[src/rtl/irq_detect_arbiter.sv]
// IRQ pin sampler, level/edge detector, pending-flag bank and priority arbiter
// driving a registered request/acknowledge handshake. Optional IRQ_FILTER_EN adds a 3-sample pin filter.
module irq_detect_arbiter #(
  parameter int unsigned N_IRQ    = 16,
  parameter int unsigned VEC_BASE = 64
) (
  input  logic             clk,
  input  logic             rst,
  input  logic [N_IRQ-1:0] irq_pin,
  input  logic [31:0]      INTCR_dataout,
  input  logic [31:0]      ISCRL_dataout,
  input  logic [31:0]      ISCRH_dataout,
  input  logic [31:0]      IER_dataout,
  input  logic [31:0]      IPRA_dataout,
  input  logic [31:0]      IPRB_dataout,
  input  logic [31:0]      IPRC_dataout,
  input  logic [31:0]      IPRD_dataout,
  input  logic [2:0]       cpu_mask,
  input  logic             irq_ack,
  input  logic [N_IRQ-1:0] isr_clr,
  output logic             irq_req,
  output logic [7:0]       irq_vec,
  output logic [2:0]       irq_level,
  output logic [N_IRQ-1:0] isr_status
);

  localparam int unsigned VEC_W = 8;
  localparam int unsigned LVL_W = 3;
  localparam int unsigned IDX_W = 4;
  localparam logic [VEC_W-1:0] VEC_BASE8 = VEC_W'(VEC_BASE);

  typedef enum logic [1:0] {
    ST_IDLE = 2'd0,
    ST_REQ  = 2'd1,
    ST_ACK  = 2'd2
  } state_t;

  state_t                state_q;
  logic                  irq_req_q;
  logic [VEC_W-1:0]      irq_vec_q;
  logic [LVL_W-1:0]      irq_level_q;

  logic [N_IRQ-1:0]      sync1_q, syn_q, prev_q;
  logic [N_IRQ-1:0]      filt_c;
  logic [N_IRQ-1:0]      isr_q, isr_d;
  logic [N_IRQ-1:0]      ev_c, clr_c, elig_c;
  logic [N_IRQ-1:0][1:0] sense_c;
  logic [N_IRQ-1:0][LVL_W-1:0] prio_c;

  logic                  ack_fire_c;
  logic [VEC_W-1:0]      ack_idx_c;
  logic [1:0]            intm_c;
  logic                  win_found_c;
  logic [IDX_W-1:0]      win_idx_c;
  logic [LVL_W-1:0]      win_lvl_c;
  logic [VEC_W-1:0]      win_vec_c;
  logic                  unused_regbits_c;

  // Register bits not decoded here are folded into a dummy sink.
  assign unused_regbits_c = ^{INTCR_dataout, ISCRL_dataout, ISCRH_dataout, IER_dataout,
                              IPRA_dataout, IPRB_dataout, IPRC_dataout, IPRD_dataout};

  // Two-flop synchronizer; reset to inactive-high so release creates no edge.
  always_ff @(posedge clk) begin
    if (rst) begin
      sync1_q <= '1;
      syn_q   <= '1;
      prev_q  <= '1;
    end else begin
      sync1_q <= irq_pin;
      syn_q   <= sync1_q;
      prev_q  <= filt_c;
    end
  end

`ifdef IRQ_FILTER_EN
  logic [N_IRQ-1:0] hist1_q, hist2_q, stable_c;

  always_ff @(posedge clk) begin
    if (rst) begin
      hist1_q <= '1;
      hist2_q <= '1;
    end else begin
      hist1_q <= syn_q;
      hist2_q <= hist1_q;
    end
  end

  // prev_q holds the last filtered value; it only follows syn after 3 equal samples.
  assign stable_c = ~(syn_q ^ hist1_q) & ~(hist1_q ^ hist2_q);
  assign filt_c   = (stable_c & syn_q) | (~stable_c & prev_q);
`else
  assign filt_c = syn_q;
`endif

  // Per-source sense and priority field extraction.
  for (genvar n = 0; n < N_IRQ; n++) begin : g_src
    localparam int unsigned K  = n / 4;
    localparam int unsigned SH = 12 - 4 * (n % 4);
    if (n < 8) begin : g_lo
      assign sense_c[n] = ISCRL_dataout[2*n +: 2];
    end else begin : g_hi
      assign sense_c[n] = ISCRH_dataout[2*(n-8) +: 2];
    end
    if (K == 0) begin : g_pa
      assign prio_c[n] = IPRA_dataout[SH +: LVL_W];
    end else if (K == 1) begin : g_pb
      assign prio_c[n] = IPRB_dataout[SH +: LVL_W];
    end else if (K == 2) begin : g_pc
      assign prio_c[n] = IPRC_dataout[SH +: LVL_W];
    end else begin : g_pd
      assign prio_c[n] = IPRD_dataout[SH +: LVL_W];
    end
  end

  assign ack_fire_c = (state_q == ST_REQ) && irq_ack;
  assign ack_idx_c  = irq_vec_q - VEC_BASE8;

  // Pending flag next-state: level sources track the pin, edge sources latch with set priority.
  always_comb begin
    ev_c  = '0;
    clr_c = '0;
    isr_d = isr_q;
    for (int n = 0; n < N_IRQ; n++) begin
      case (sense_c[n])
        2'b01:   ev_c[n] = prev_q[n] & ~filt_c[n];
        2'b10:   ev_c[n] = ~prev_q[n] & filt_c[n];
        2'b11:   ev_c[n] = prev_q[n] ^ filt_c[n];
        default: ev_c[n] = 1'b0;
      endcase
      clr_c[n] = isr_clr[n] | (ack_fire_c && (ack_idx_c == VEC_W'(n)));
      if (sense_c[n] == 2'b00) begin
        isr_d[n] = ~filt_c[n];
      end else begin
        isr_d[n] = ev_c[n] | (isr_q[n] & ~clr_c[n]);
      end
    end
  end

  always_ff @(posedge clk) begin
    if (rst) begin
      isr_q <= '0;
    end else begin
      isr_q <= isr_d;
    end
  end

  // Arbitration: fixed mode picks lowest index, priority mode picks highest level.
  assign intm_c = INTCR_dataout[5:4];

  always_comb begin
    elig_c      = isr_q & IER_dataout[N_IRQ-1:0];
    win_found_c = 1'b0;
    win_idx_c   = '0;
    win_lvl_c   = '0;
    for (int n = 0; n < N_IRQ; n++) begin
      if (elig_c[n]) begin
        if (intm_c == 2'b00) begin
          if (!win_found_c) begin
            win_found_c = 1'b1;
            win_idx_c   = IDX_W'(n);
            win_lvl_c   = prio_c[n];
          end
        end else if (!win_found_c || (prio_c[n] > win_lvl_c)) begin
          win_found_c = 1'b1;
          win_idx_c   = IDX_W'(n);
          win_lvl_c   = prio_c[n];
        end
      end
    end
    if (intm_c == 2'b00) begin
      if (cpu_mask[2]) win_found_c = 1'b0;
    end else if (win_lvl_c <= cpu_mask) begin
      win_found_c = 1'b0;
    end
  end

  assign win_vec_c = VEC_BASE8 + VEC_W'(win_idx_c);

  // Handshake FSM; vector and level keep re-registering in REQ so a better source preempts.
  always_ff @(posedge clk) begin
    if (rst) begin
      state_q     <= ST_IDLE;
      irq_req_q   <= 1'b0;
      irq_vec_q   <= '0;
      irq_level_q <= '0;
    end else begin
      case (state_q)
        ST_IDLE: begin
          if (win_found_c) begin
            state_q     <= ST_REQ;
            irq_req_q   <= 1'b1;
            irq_vec_q   <= win_vec_c;
            irq_level_q <= win_lvl_c;
          end
        end
        ST_REQ: begin
          if (irq_ack) begin
            state_q   <= ST_ACK;
            irq_req_q <= 1'b0;
          end else if (win_found_c) begin
            irq_vec_q   <= win_vec_c;
            irq_level_q <= win_lvl_c;
          end else begin
            state_q   <= ST_IDLE;
            irq_req_q <= 1'b0;
          end
        end
        ST_ACK: begin
          state_q   <= ST_IDLE;
          irq_req_q <= 1'b0;
        end
        default: begin
          state_q   <= ST_IDLE;
          irq_req_q <= 1'b0;
        end
      endcase
    end
  end

  assign irq_req    = irq_req_q;
  assign irq_vec    = irq_vec_q;
  assign irq_level  = irq_level_q;
  assign isr_status = isr_q;

endmodule

[config.mk]
export PLATFORM = asap7
export DESIGN_NAME = irq_detect_arbiter
export DESIGN_NICKNAME = d
export VERILOG_FILES = /design/src/rtl/irq_detect_arbiter.sv
export SDC_FILE = /design/constraint.sdc
export NUM_CORES = 1
export LEC_CHECK = 0
export BUFFER_PORTS_ARGS = -buffer_cell BUFx2_ASAP7_75t_R
export CORE_ASPECT_RATIO = 0.7
export CORE_MARGIN = 0.75
export CORE_UTILIZATION = 49
export CORNER = TC
export DETAILED_ROUTE_END_ITERATION = 10
export PLACE_DENSITY = 0.81
export SETUP_SLACK_MARGIN = 40.0
export SLEW_MARGIN = 40
export SYNTH_ARGS = -nofsm -noshare
export SYNTH_HDL_FRONTEND = slang
export SYNTH_SLANG_ARGS = --single-unit
[constraint.sdc]
# times in ps, capacitances in fF
create_clock -name clk -period 1900 [get_ports clk]
set_clock_uncertainty 10 [all_clocks]
set_input_delay 95 -clock clk [delete_from_list [all_inputs] [get_ports clk]]
set_output_delay 95 -clock clk [all_outputs]
set_load 0.5 [all_outputs]
==> flow_metrics.py, run 1 <==
metrics = {
    "synth": {
        "synth_ff_type": "DFFHQNx1",
        "yosysWarnings": 1,
        "yosysTopAreaCellShare": 0.248,
        "ys_seq_area_frac": 0.248,
        "yosysTopAreaCell": "DFFHQNx1",
        "ys_types": 44,
        "synth_area_leaders": "DFFHQNx1 (25%), NAND2x1 (7.6%), OA211x2 (6.3%)",
        "netlist_area_sq_um": 86.9,
        "syn_inst": 752,
        "synth_area_per_cell_sq_um": 0.116,
        "ys_ff_latch": 74,
        "async_flop_share": 0,
    },
    "timing": {
        "hold_viol": 0,
        "fin_crit_sh": 0.954,
        "tightest_slew_ps": 190,
        "setup_violations": 0,
        "rsz0062_at_grt": "false",
        "finalMaxSlewViolations": 0,
        "clock.fmax_mhz": 551,
        "relSlewSlack": 0.405,
        "setup_tns_ps": 0,
        "fin_ws_ps": 86.7,
        "post-route-min-period_ps": 1813,
    },
    "clocking": {
        "cts_tree": "built",
        "holdBufCountCts": 0,
        "h-tree-depth": 3,
        "clkSinkCount": 74,
        "clock_path_buffers": 2,
        "numCtsBuffers": 9,
        "clk_latency_ps": 64,
        "clock-root-buffer": "BUFx4",
        "path_clk_slew_ps": 24,
        "cts_setup_buffers": 0,
        "ctsResizeCount": 0,
    },
    "floorplan": {
        "core_sq_um": 176,
        "dieArea_sq_um": 220,
        "fp-row-count": 41,
        "die_x_microns": 17.4,
        "fp.dieH_microns": 12.6,
        "start_util": 0.495,
        "pin_count": 322,
    },
    "final_layout": {
        "final_nets": 1202,
        "drive_gt1_frac": 0.427,
        "nFillCells": 967,
        "multiInputGateArea_sq_um": 59.2,
        "syn_to_final_growth_pct": 17.3,
        "seqCellArea_sq_um": 21.6,
        "fin_area_sq_um": 102,
        "antenna_cells": 0,
        "postLayoutCoreUtil": 0.580,
    },
    "route": {
        "num_vias": 7313,
        "wl_m4_microns": 273,
        "drt-initial-drc-count": 167,
        "ant_nets": 0,
        "vias_per_cell": 7.35,
        "drt_wl_total_microns": 1930,
        "drtPass1Iterations": 4,
        "drc_errors": 0,
        "route.layer.m2.wl_microns": 791,
        "wl_per_cell_microns": 1.94,
        "dr_wl_m3_microns": 791,
    },
    "status": {
        "status": "finished clean",
    },
    "power_and_ir_drop": {
        "pwr-share-clk": 0.278,
        "p_sw_frac": 0.327,
        "power_leakage_uw": 0.0897,
        "p_comb_frac": 0.352,
        "p_int_uw": 93.2,
        "sequentialPowerShare": 0.370,
        "power.density_mw_per_mm2": 1360,
        "p_sw_uw": 45.2,
        "irDropWorstVdd_v": 0.000537,
    },
    "placement": {
        "hpwl_microns": 1610,
        "finalWeightedCongestion": 0.561,
        "placed_area_sq_um": 99.7,
        "io_buffer_count": 160,
        "post-place-ws_ps": 60.9,
    },
    "critical_path": {
        "start_kind": "register",
        "cpPeakStageDelay_ps": 72,
        "worst-setup-path-type": "register to register",
        "r2r_slack_ps": 87,
        "crit_arrival_ps": 1855,
        "worstPathRequired_ps": 1941,
        "crit_path_end_kind": "register",
        "cp_max_fo": 9,
        "crit_slowest_cell": "DFFHQNx1",
    },
    "global_route": {
        "grt_pass1_wl_microns": 3060,
        "grt_start_max_net_pins": 51,
        "grt_pass1_vias": 6678,
        "grt_usage": 0.105,
        "gr-total-overflow": 0,
    },
    "job": {
        "maxCapViolCount": 0,
    },
    "worst_hold_path": {
        "hp-class": "register to register",
    },
}
==> final timing paths <==
kind / from / endpoint / cells after the start
hold / removal: sync1_q[4] / filt_c[4] / 1
hold reg to reg: sync1_q[4] / filt_c[4] / 1
setup / recovery: isr_status[1] / irq_vec[6] / 49
setup reg to reg: isr_status[1] / irq_vec[6] / 49
==> sequential cells by signal, indices dropped and copies added (netlist names) <==
register / flops
irq_req: 1
isr_status: 16
sync1_q: 16
prev_q: 16
irq_vec: 5
state_q: 1
filt_c: 16
irq_level: 3
==> power by group through the flow <==
stage                     Clock, uW  Combinational (uW)  Sequential [uW]
after floorplan                   0                37.6             52.8
after global placement            0                48.0             53.0
after detailed placement          0                48.3             53.1
after CTS                      38.8                48.5             51.2
after global routing           40.2                51.0             51.4
final                          38.5                48.7             51.3
==> synthesized netlist by cell type, types with 2 or more instances <==
cell type  number
OAI21x1        15
BUFx2          15
DFFHQNx1       74
NAND2x1        76
AO22x1          9
OR4x1           3
MAJx2           7
AO221x1         3
AND3x1         30
AOI221x1        3
OA22x2          2
OR3x1          32
OR2x2          51
NAND3x1         5
AO211x2         4
OA222x2         2
AND2x2         29
AND4x1          7
AO21x2          2
OA211x2        47
AOI211x1       17
AOI22x1         2
AOI21x1        37
AO31x2          7
OA21x2         45
AO32x1         13
NOR2x1         53
AO21x1         35
BUFx6f          2
INVx4           2
AND5x1          3
INVx1         100
OR5x1           3
OA31x2          5
NOR2x2          2
BUFx3           2
==> final cells by class <==
cell class                      instances  share of cell area
Clock inverter                          3             0.00286
Inverter                              102              0.0449
Timing Repair Buffer                  162               0.116
Tie cell                                3             0.00129
Multi-Input combinational cell        556               0.580
Clock buffer                           13              0.0194
Tap cell                               82              0.0234
Sequential cell                        74               0.212
==> cells in the final DEF, fill, tap and decap left out, drive strengths merged, types with 4 or more instances in the layout <==
cell type | netlist | routed
AOI211 | 17 | 17
INV | 102 | 105
NAND2 | 77 | 77
OR3 | 32 | 32
NAND3 | 5 | 5
AND3 | 31 | 31
AO31 | 7 | 7
OAI21 | 15 | 15
AO32 | 13 | 13
MAJ | 7 | 7
BUF | 19 | 175
AO211 | 4 | 4
AOI21 | 37 | 37
AO22 | 10 | 10
OA21 | 45 | 45
DFFHQN | 74 | 74
AND2 | 29 | 29
OA31 | 5 | 5
AND4 | 7 | 7
OR2 | 51 | 51
AO21 | 37 | 37
OA211 | 47 | 47
NOR2 | 55 | 55
==> kinds of logic (layout without fill, tap and decap cells) <==
group                    Yosys count  after routing  synth area share
AND/OR/NAND/NOR                  297            297             0.310
buffers and inverters            121            280            0.0703
adder cells (fa/ha/maj)            7              7            0.0106
other                              1              3          0.000503
AO/OA/AOI/OAI                    252            252             0.361
flip-flops                        74             74             0.248
==> worst max-delay path: cells and delay by family (launching register included) <==
family          cells  cell delay (ps)
flops               1               72
simple gates        9              332
buf+inv             1               17
fa+ha+maj           6              200
compound gates     33             1158
==> through the flow <==
step | power [uW] | hold slack (ps) | instances
6_report | 138 | 33.4 | 995
3_3_place_gp | 101 | 35.7 | 979
5_1_grt | 143 | 35.1 | 995
4_1_cts | 139 | 33.7 | 995
3_5_place_dp | 101 | 35.9 | 979
2_1_floorplan | 90.4 | 35.7 | 754
==> layer usage <==
layer  GRT usage  vias up  part of all wire
M2         0.267     3734              0.41
M3         0.180      515              0.41
M7             0        -                 0
M1             -     2959                 -
M4        0.0446      105              0.14
M5        0.0256        0             0.039
M6             0        0                 0
Note: power is estimated with default switching activity, not from simulation.
==> inputs of run 2 (changes only) <==
CELL_PAD_IN_SITES_DETAIL_PLACEMENT = 1   (was unset)
CELL_PAD_IN_SITES_GLOBAL_PLACEMENT = 1   (was unset)
CORE_UTILIZATION = 36   (was 49)
==> flow_metrics.py, run 2 (synthesis gave the netlist of run 1 again) <==
metrics = {
    "floorplan": {
        "die_x_microns": 20.1,
        "dieArea_sq_um": 291,
        "start_util": 0.370,
        "fp.dieH_microns": 14.5,
        "pin_count": 322,
        "core_sq_um": 235,
        "fp-row-count": 47,
    },
    "job": {
        "maxCapViolCount": 0,
    },
    "timing": {
        "clock.fmax_mhz": 556,
        "hold_viol": 0,
        "setup_violations": 0,
        "relSlewSlack": 0.488,
        "post-route-min-period_ps": 1800,
        "rsz0062_at_grt": "false",
        "setup_tns_ps": 0,
        "finalMaxSlewViolations": 0,
        "fin_crit_sh": 0.947,
        "tightest_slew_ps": 164,
    },
    "critical_path": {
        "crit_arrival_ps": 1843,
        "r2r-end": "irq_vec[6]",
        "r2r_slack_ps": 100,
        "reg2reg_depth": 49,
        "crit_slowest_cell": "DFFHQNx1",
        "crit_path_end_kind": "register",
        "cpPeakStageDelay_ps": 70,
        "start_kind": "register",
        "rr_startpoint": "isr_status[1]",
        "crit_top_cell": "AO32x1",
        "cp_max_fo": 9,
        "worstPathRequired_ps": 1943,
        "worst-setup-path-type": "register to register",
    },
    "route": {
        "vias_per_cell": 7.28,
        "drt_wl_total_microns": 2220,
        "drc_errors": 0,
        "wl_m4_microns": 216,
        "ant_nets": 0,
        "drt-initial-drc-count": 173,
        "num_vias": 7382,
        "drtPass1Iterations": 4,
        "wl_per_cell_microns": 2.19,
        "dr_wl_m3_microns": 943,
        "route.layer.m2.wl_microns": 994,
    },
    "final_layout": {
        "final_cell_mix": "BUFx2 (160), INVx1 (99), NAND2x1 (76)",
        "final_common_cell": "BUFx2",
        "postLayoutCoreUtil": 0.438,
        "nFillCells": 1661,
        "fin_area_sq_um": 103,
        "antenna_cells": 0,
        "syn_to_final_growth_pct": 18.5,
        "seqCellArea_sq_um": 21.6,
        "final_nets": 1209,
        "instances_no_fill": 1014,
        "drive_gt1_frac": 0.433,
        "multiInputGateArea_sq_um": 59.3,
    },
    "placement": {
        "finalWeightedCongestion": 0.600,
        "io_buffer_count": 160,
        "dp_cells": 992,
        "hpwl_microns": 1850,
        "placed_area_sq_um": 100,
    },
    "clocking": {
        "h-tree-depth": 3,
        "numCtsBuffers": 9,
        "cts_tree": "built",
        "clkSinkCount": 74,
        "clk_latency_ps": 64,
        "path_clk_slew_ps": 26,
        "clock_path_buffers": 2,
        "clock-root-buffer": "BUFx4",
    },
    "global_route": {
        "gr-total-overflow": 0,
        "grt_start_max_net_pins": 48,
        "grt_pass1_vias": 7182,
        "grt_pass1_wl_microns": 3480,
        "grt_usage": 0.0923,
    },
    "power_and_ir_drop": {
        "p_int_uw": 93.4,
        "pwr-share-clk": 0.283,
        "power_leakage_uw": 0.0909,
        "irDropWorstVdd_v": 0.000540,
        "p_comb_frac": 0.353,
        "sequentialPowerShare": 0.364,
        "power.density_mw_per_mm2": 1370,
        "p_sw_frac": 0.336,
        "p_sw_uw": 47.2,
    },
    "worst_hold_path": {
        "min_to": "filt_c[14]",
        "hp-class": "register to register",
        "hold_depth": 1,
        "hold_path.startpoint": "sync1_q[14]",
    },
    "status": {
        "status": "finished clean",
    },
}
[run 2: layout make-up]
cell class,count,share of cell area
Inverter,102,0.0443
Tie cell,3,0.00127
Clock inverter,4,0.00425
Clock buffer,12,0.0185
Sequential cell,74,0.209
Multi-Input combinational cell,557,0.576
Tap cell,94,0.0266
Timing Repair Buffer,168,0.120
[run 2: critical path: cells and delay by family, from the launching register on]
| kind | cells | cell delay [ps] |
|---|---|---|
| AO/OA/AOI/OAI | 33 | 1140 |
| flip-flops | 1 | 70 |
| AND/OR/NAND/NOR | 10 | 367 |
| buffers and inverters | 1 | 15 |
| adder cells (fa/ha/maj) | 5 | 172 |
[run 2: timing repair]
action,4_1_cts,5_1_grt
hold buffers,0,0
resized for setup,0,2
endpoints found under the hold margin,0,0
endpoints found under the setup margin,0,9
setup buffers,0,5
[run 2: worst max path at each step]
stage                startpoint          to
2_1_floorplan  INTCR_dataout[4]  irq_vec[6]
3_3_place_gp    IPRA_dataout[9]  irq_vec[6]
3_5_place_dp    IPRA_dataout[9]  irq_vec[6]
4_1_cts           isr_status[1]  irq_vec[6]
5_1_grt           isr_status[1]  irq_vec[1]
6_report          isr_status[1]  irq_vec[6]
[run 2: through the flow]
| stage | hold WS [ps] | total power, uW | setup slack (ps) |
|---|---|---|---|
| after floorplan | 35.7 | 90.4 | 160 |
| final | 32.0 | 141 | 100 |
| after global placement | 35.6 | 102 | 57.2 |
| after global routing | 32.7 | 146 | 46.3 |
| after CTS | 32.2 | 141 | 85.3 |
| after detailed placement | 36.2 | 102 | 44.9 |
[run 2: power by group through the flow]
stage	Clock (uW)	Combinational [uW]	Sequential [uW]
floorplan	0	37.6	52.8
global placement	0	48.6	53.1
detailed placement	0	49.1	53.1
CTS	40.4	49.3	51.3
global route	41.9	52.2	51.4
finish	39.8	49.7	51.3
[run 2: routing by layer]
metal / share of wire / global-route usage
M2: 0.45 / 0.234
M7: 0 / 0
M4: 0.097 / 0.0309
M6: 0 / 0
M3: 0.43 / 0.166
M5: 0.029 / 0.0186
==> inputs of run 3 (changes only) <==
CORE_MARGIN = 2   (was 0.75)
==> flow_metrics.py, run 3 (synthesis gave the netlist of run 1 again) <==
metrics = {
    "clocking": {
        "cts_tree": "built",
        "clock-root-buffer": "BUFx4",
        "clkSinkCount": 74,
        "clock_path_buffers": 2,
        "numCtsBuffers": 9,
        "h-tree-depth": 3,
        "path_clk_slew_ps": 25,
        "ctsResizeCount": 0,
        "clk_latency_ps": 64,
    },
    "floorplan": {
        "core_sq_um": 234,
        "die_x_microns": 22.6,
        "dieArea_sq_um": 384,
        "fp.dieH_microns": 17,
        "fp-row-count": 47,
        "start_util": 0.371,
        "pin_count": 322,
    },
    "placement": {
        "hpwl_microns": 2070,
        "post-place-ws_ps": 41.9,
        "finalWeightedCongestion": 0.569,
        "io_buffer_count": 160,
    },
    "timing": {
        "fin_ws_ps": 90.5,
        "hold_viol": 0,
        "clock.fmax_mhz": 553,
        "finalMaxSlewViolations": 0,
        "relSlewSlack": 0.639,
        "rsz0062_at_grt": "false",
        "fin_crit_sh": 0.952,
        "tightest_slew_ps": 116,
        "setup_tns_ps": 0,
        "post-route-min-period_ps": 1810,
        "whs_ps": 32.5,
        "setup_violations": 0,
    },
    "status": {
        "status": "finished clean",
    },
    "worst_hold_path": {
        "hp-class": "register to register",
    },
    "global_route": {
        "gr-total-overflow": 0,
        "grt_usage": 0.0742,
        "grt_pass1_vias": 6957,
        "grt_pass1_wl_microns": 3650,
        "grt_start_max_net_pins": 34,
    },
    "critical_path": {
        "worst-setup-path-type": "register to register",
        "crit_path_end_kind": "register",
        "cp_max_fo": 9,
        "worstPathRequired_ps": 1938,
        "start_kind": "register",
        "crit_arrival_ps": 1847,
        "crit_top_cell": "OA211x2",
        "crit_slowest_cell": "DFFHQNx1",
        "cpPeakStageDelay_ps": 73,
    },
    "route": {
        "wl_m4_microns": 301,
        "dr.max_layer_used": "M5",
        "wl_per_cell_microns": 2.39,
        "drtPass1Iterations": 4,
        "drc_errors": 0,
        "dr_wl_m3_microns": 940,
        "num_vias": 7443,
        "drt-initial-drc-count": 168,
        "ant_nets": 0,
        "route.layer.m2.wl_microns": 1000,
        "drt_wl_total_microns": 2410,
        "vias_per_cell": 7.37,
    },
    "final_layout": {
        "drive_gt1_frac": 0.428,
        "final_common_cell": "BUFx2",
        "seqCellArea_sq_um": 21.6,
        "final_cell_mix": "BUFx2 (161), INVx1 (99), NAND2x1 (76)",
        "postLayoutCoreUtil": 0.437,
        "final_nets": 1205,
        "syn_to_final_growth_pct": 17.9,
        "nFillCells": 1627,
        "multiInputGateArea_sq_um": 59.3,
        "antenna_cells": 0,
    },
    "power_and_ir_drop": {
        "power_leakage_uw": 0.0894,
        "power_uw": 135,
        "power.density_mw_per_mm2": 1320,
        "irDropWorstVdd_v": 0.000549,
    },
    "job": {
        "maxCapViolCount": 0,
    },
}
## run 3: cell count changes in the layout (fill, tap and decap cells not counted)
cell,change
AO32x2,-1
BUFx3,-4
BUFx2,+1
BUFx24,-1
AO32x1,+1
INVx3,+1
CKINVDCx6p67,+1
BUFx4f,-1
OR3x1,+1
INVx6,-1
OR3x2,-1
## run 3: area by class of cell
| class | instances | area share |
|---|---|---|
| flip-flops and latches | 74 | 0.211 |
| tie cells | 3 | 0.00128 |
| multi-input cells | 557 | 0.578 |
| inverters | 102 | 0.0445 |
| clock buffers | 11 | 0.0139 |
| clock inverters | 5 | 0.00726 |
| well taps | 94 | 0.0268 |
| repair buffers | 164 | 0.117 |
## run 3: worst max-delay path, delay by kind of cell (launching register included)
| family | cells | cell delay (ps) |
|---|---|---|
| and+or+nand+nor | 7 | 277 |
| AOI/OAI and AO/OA | 35 | 1201 |
| DFF | 1 | 73 |
| adders and majority gates | 6 | 202 |
| buffers and inverters | 1 | 16 |
## run 3: through the flow
stage               instance area, sq um  std cells
global placement                     100        992
detailed placement                   100        992
global route                         102       1010
CTS                                  102       1008
finish                               102       1010
floorplan                           87.0        754
## run 3: final timing paths
path | end | depth (start not counted) | slack, ps | startpoint
worst max-delay path | irq_vec[0] | 49 | 90 | isr_status[0]
worst min-delay path | filt_c[8] | 1 | 32 | sync1_q[8]
worst max register to register | irq_vec[0] | 49 | 90 | isr_status[0]
worst min register to register | filt_c[8] | 1 | 32 | sync1_q[8]
## run 3: timing repair
item	in CTS	in global routing
endpoints found under the setup margin	0	9
setup buffers	0	1
hold buffers	0	0
## run 3: power by group
| group | total (uW) | switching (uW) | leakage (uW) | internal (uW) |
|---|---|---|---|---|
| Combinational | 49.2 | 26.3 | 0.0706 | 22.9 |
| Clock | 34.3 | 18.3 | 0.00252 | 16.0 |
| Sequential | 51.3 | 2.25 | 0.0163 | 49.0 |
| Total | 135 | 46.8 | 0.0894 | 87.9 |
## run 3: per-layer routing
layer | track usage | vias to the layer above
M1 | - | 2966
M2 | 0.174 | 3971
M3 | 0.122 | 393
M4 | 0.0411 | 113
M5 | 0.0300 | 0
M6 | 0 | 0
M7 | 0 | -
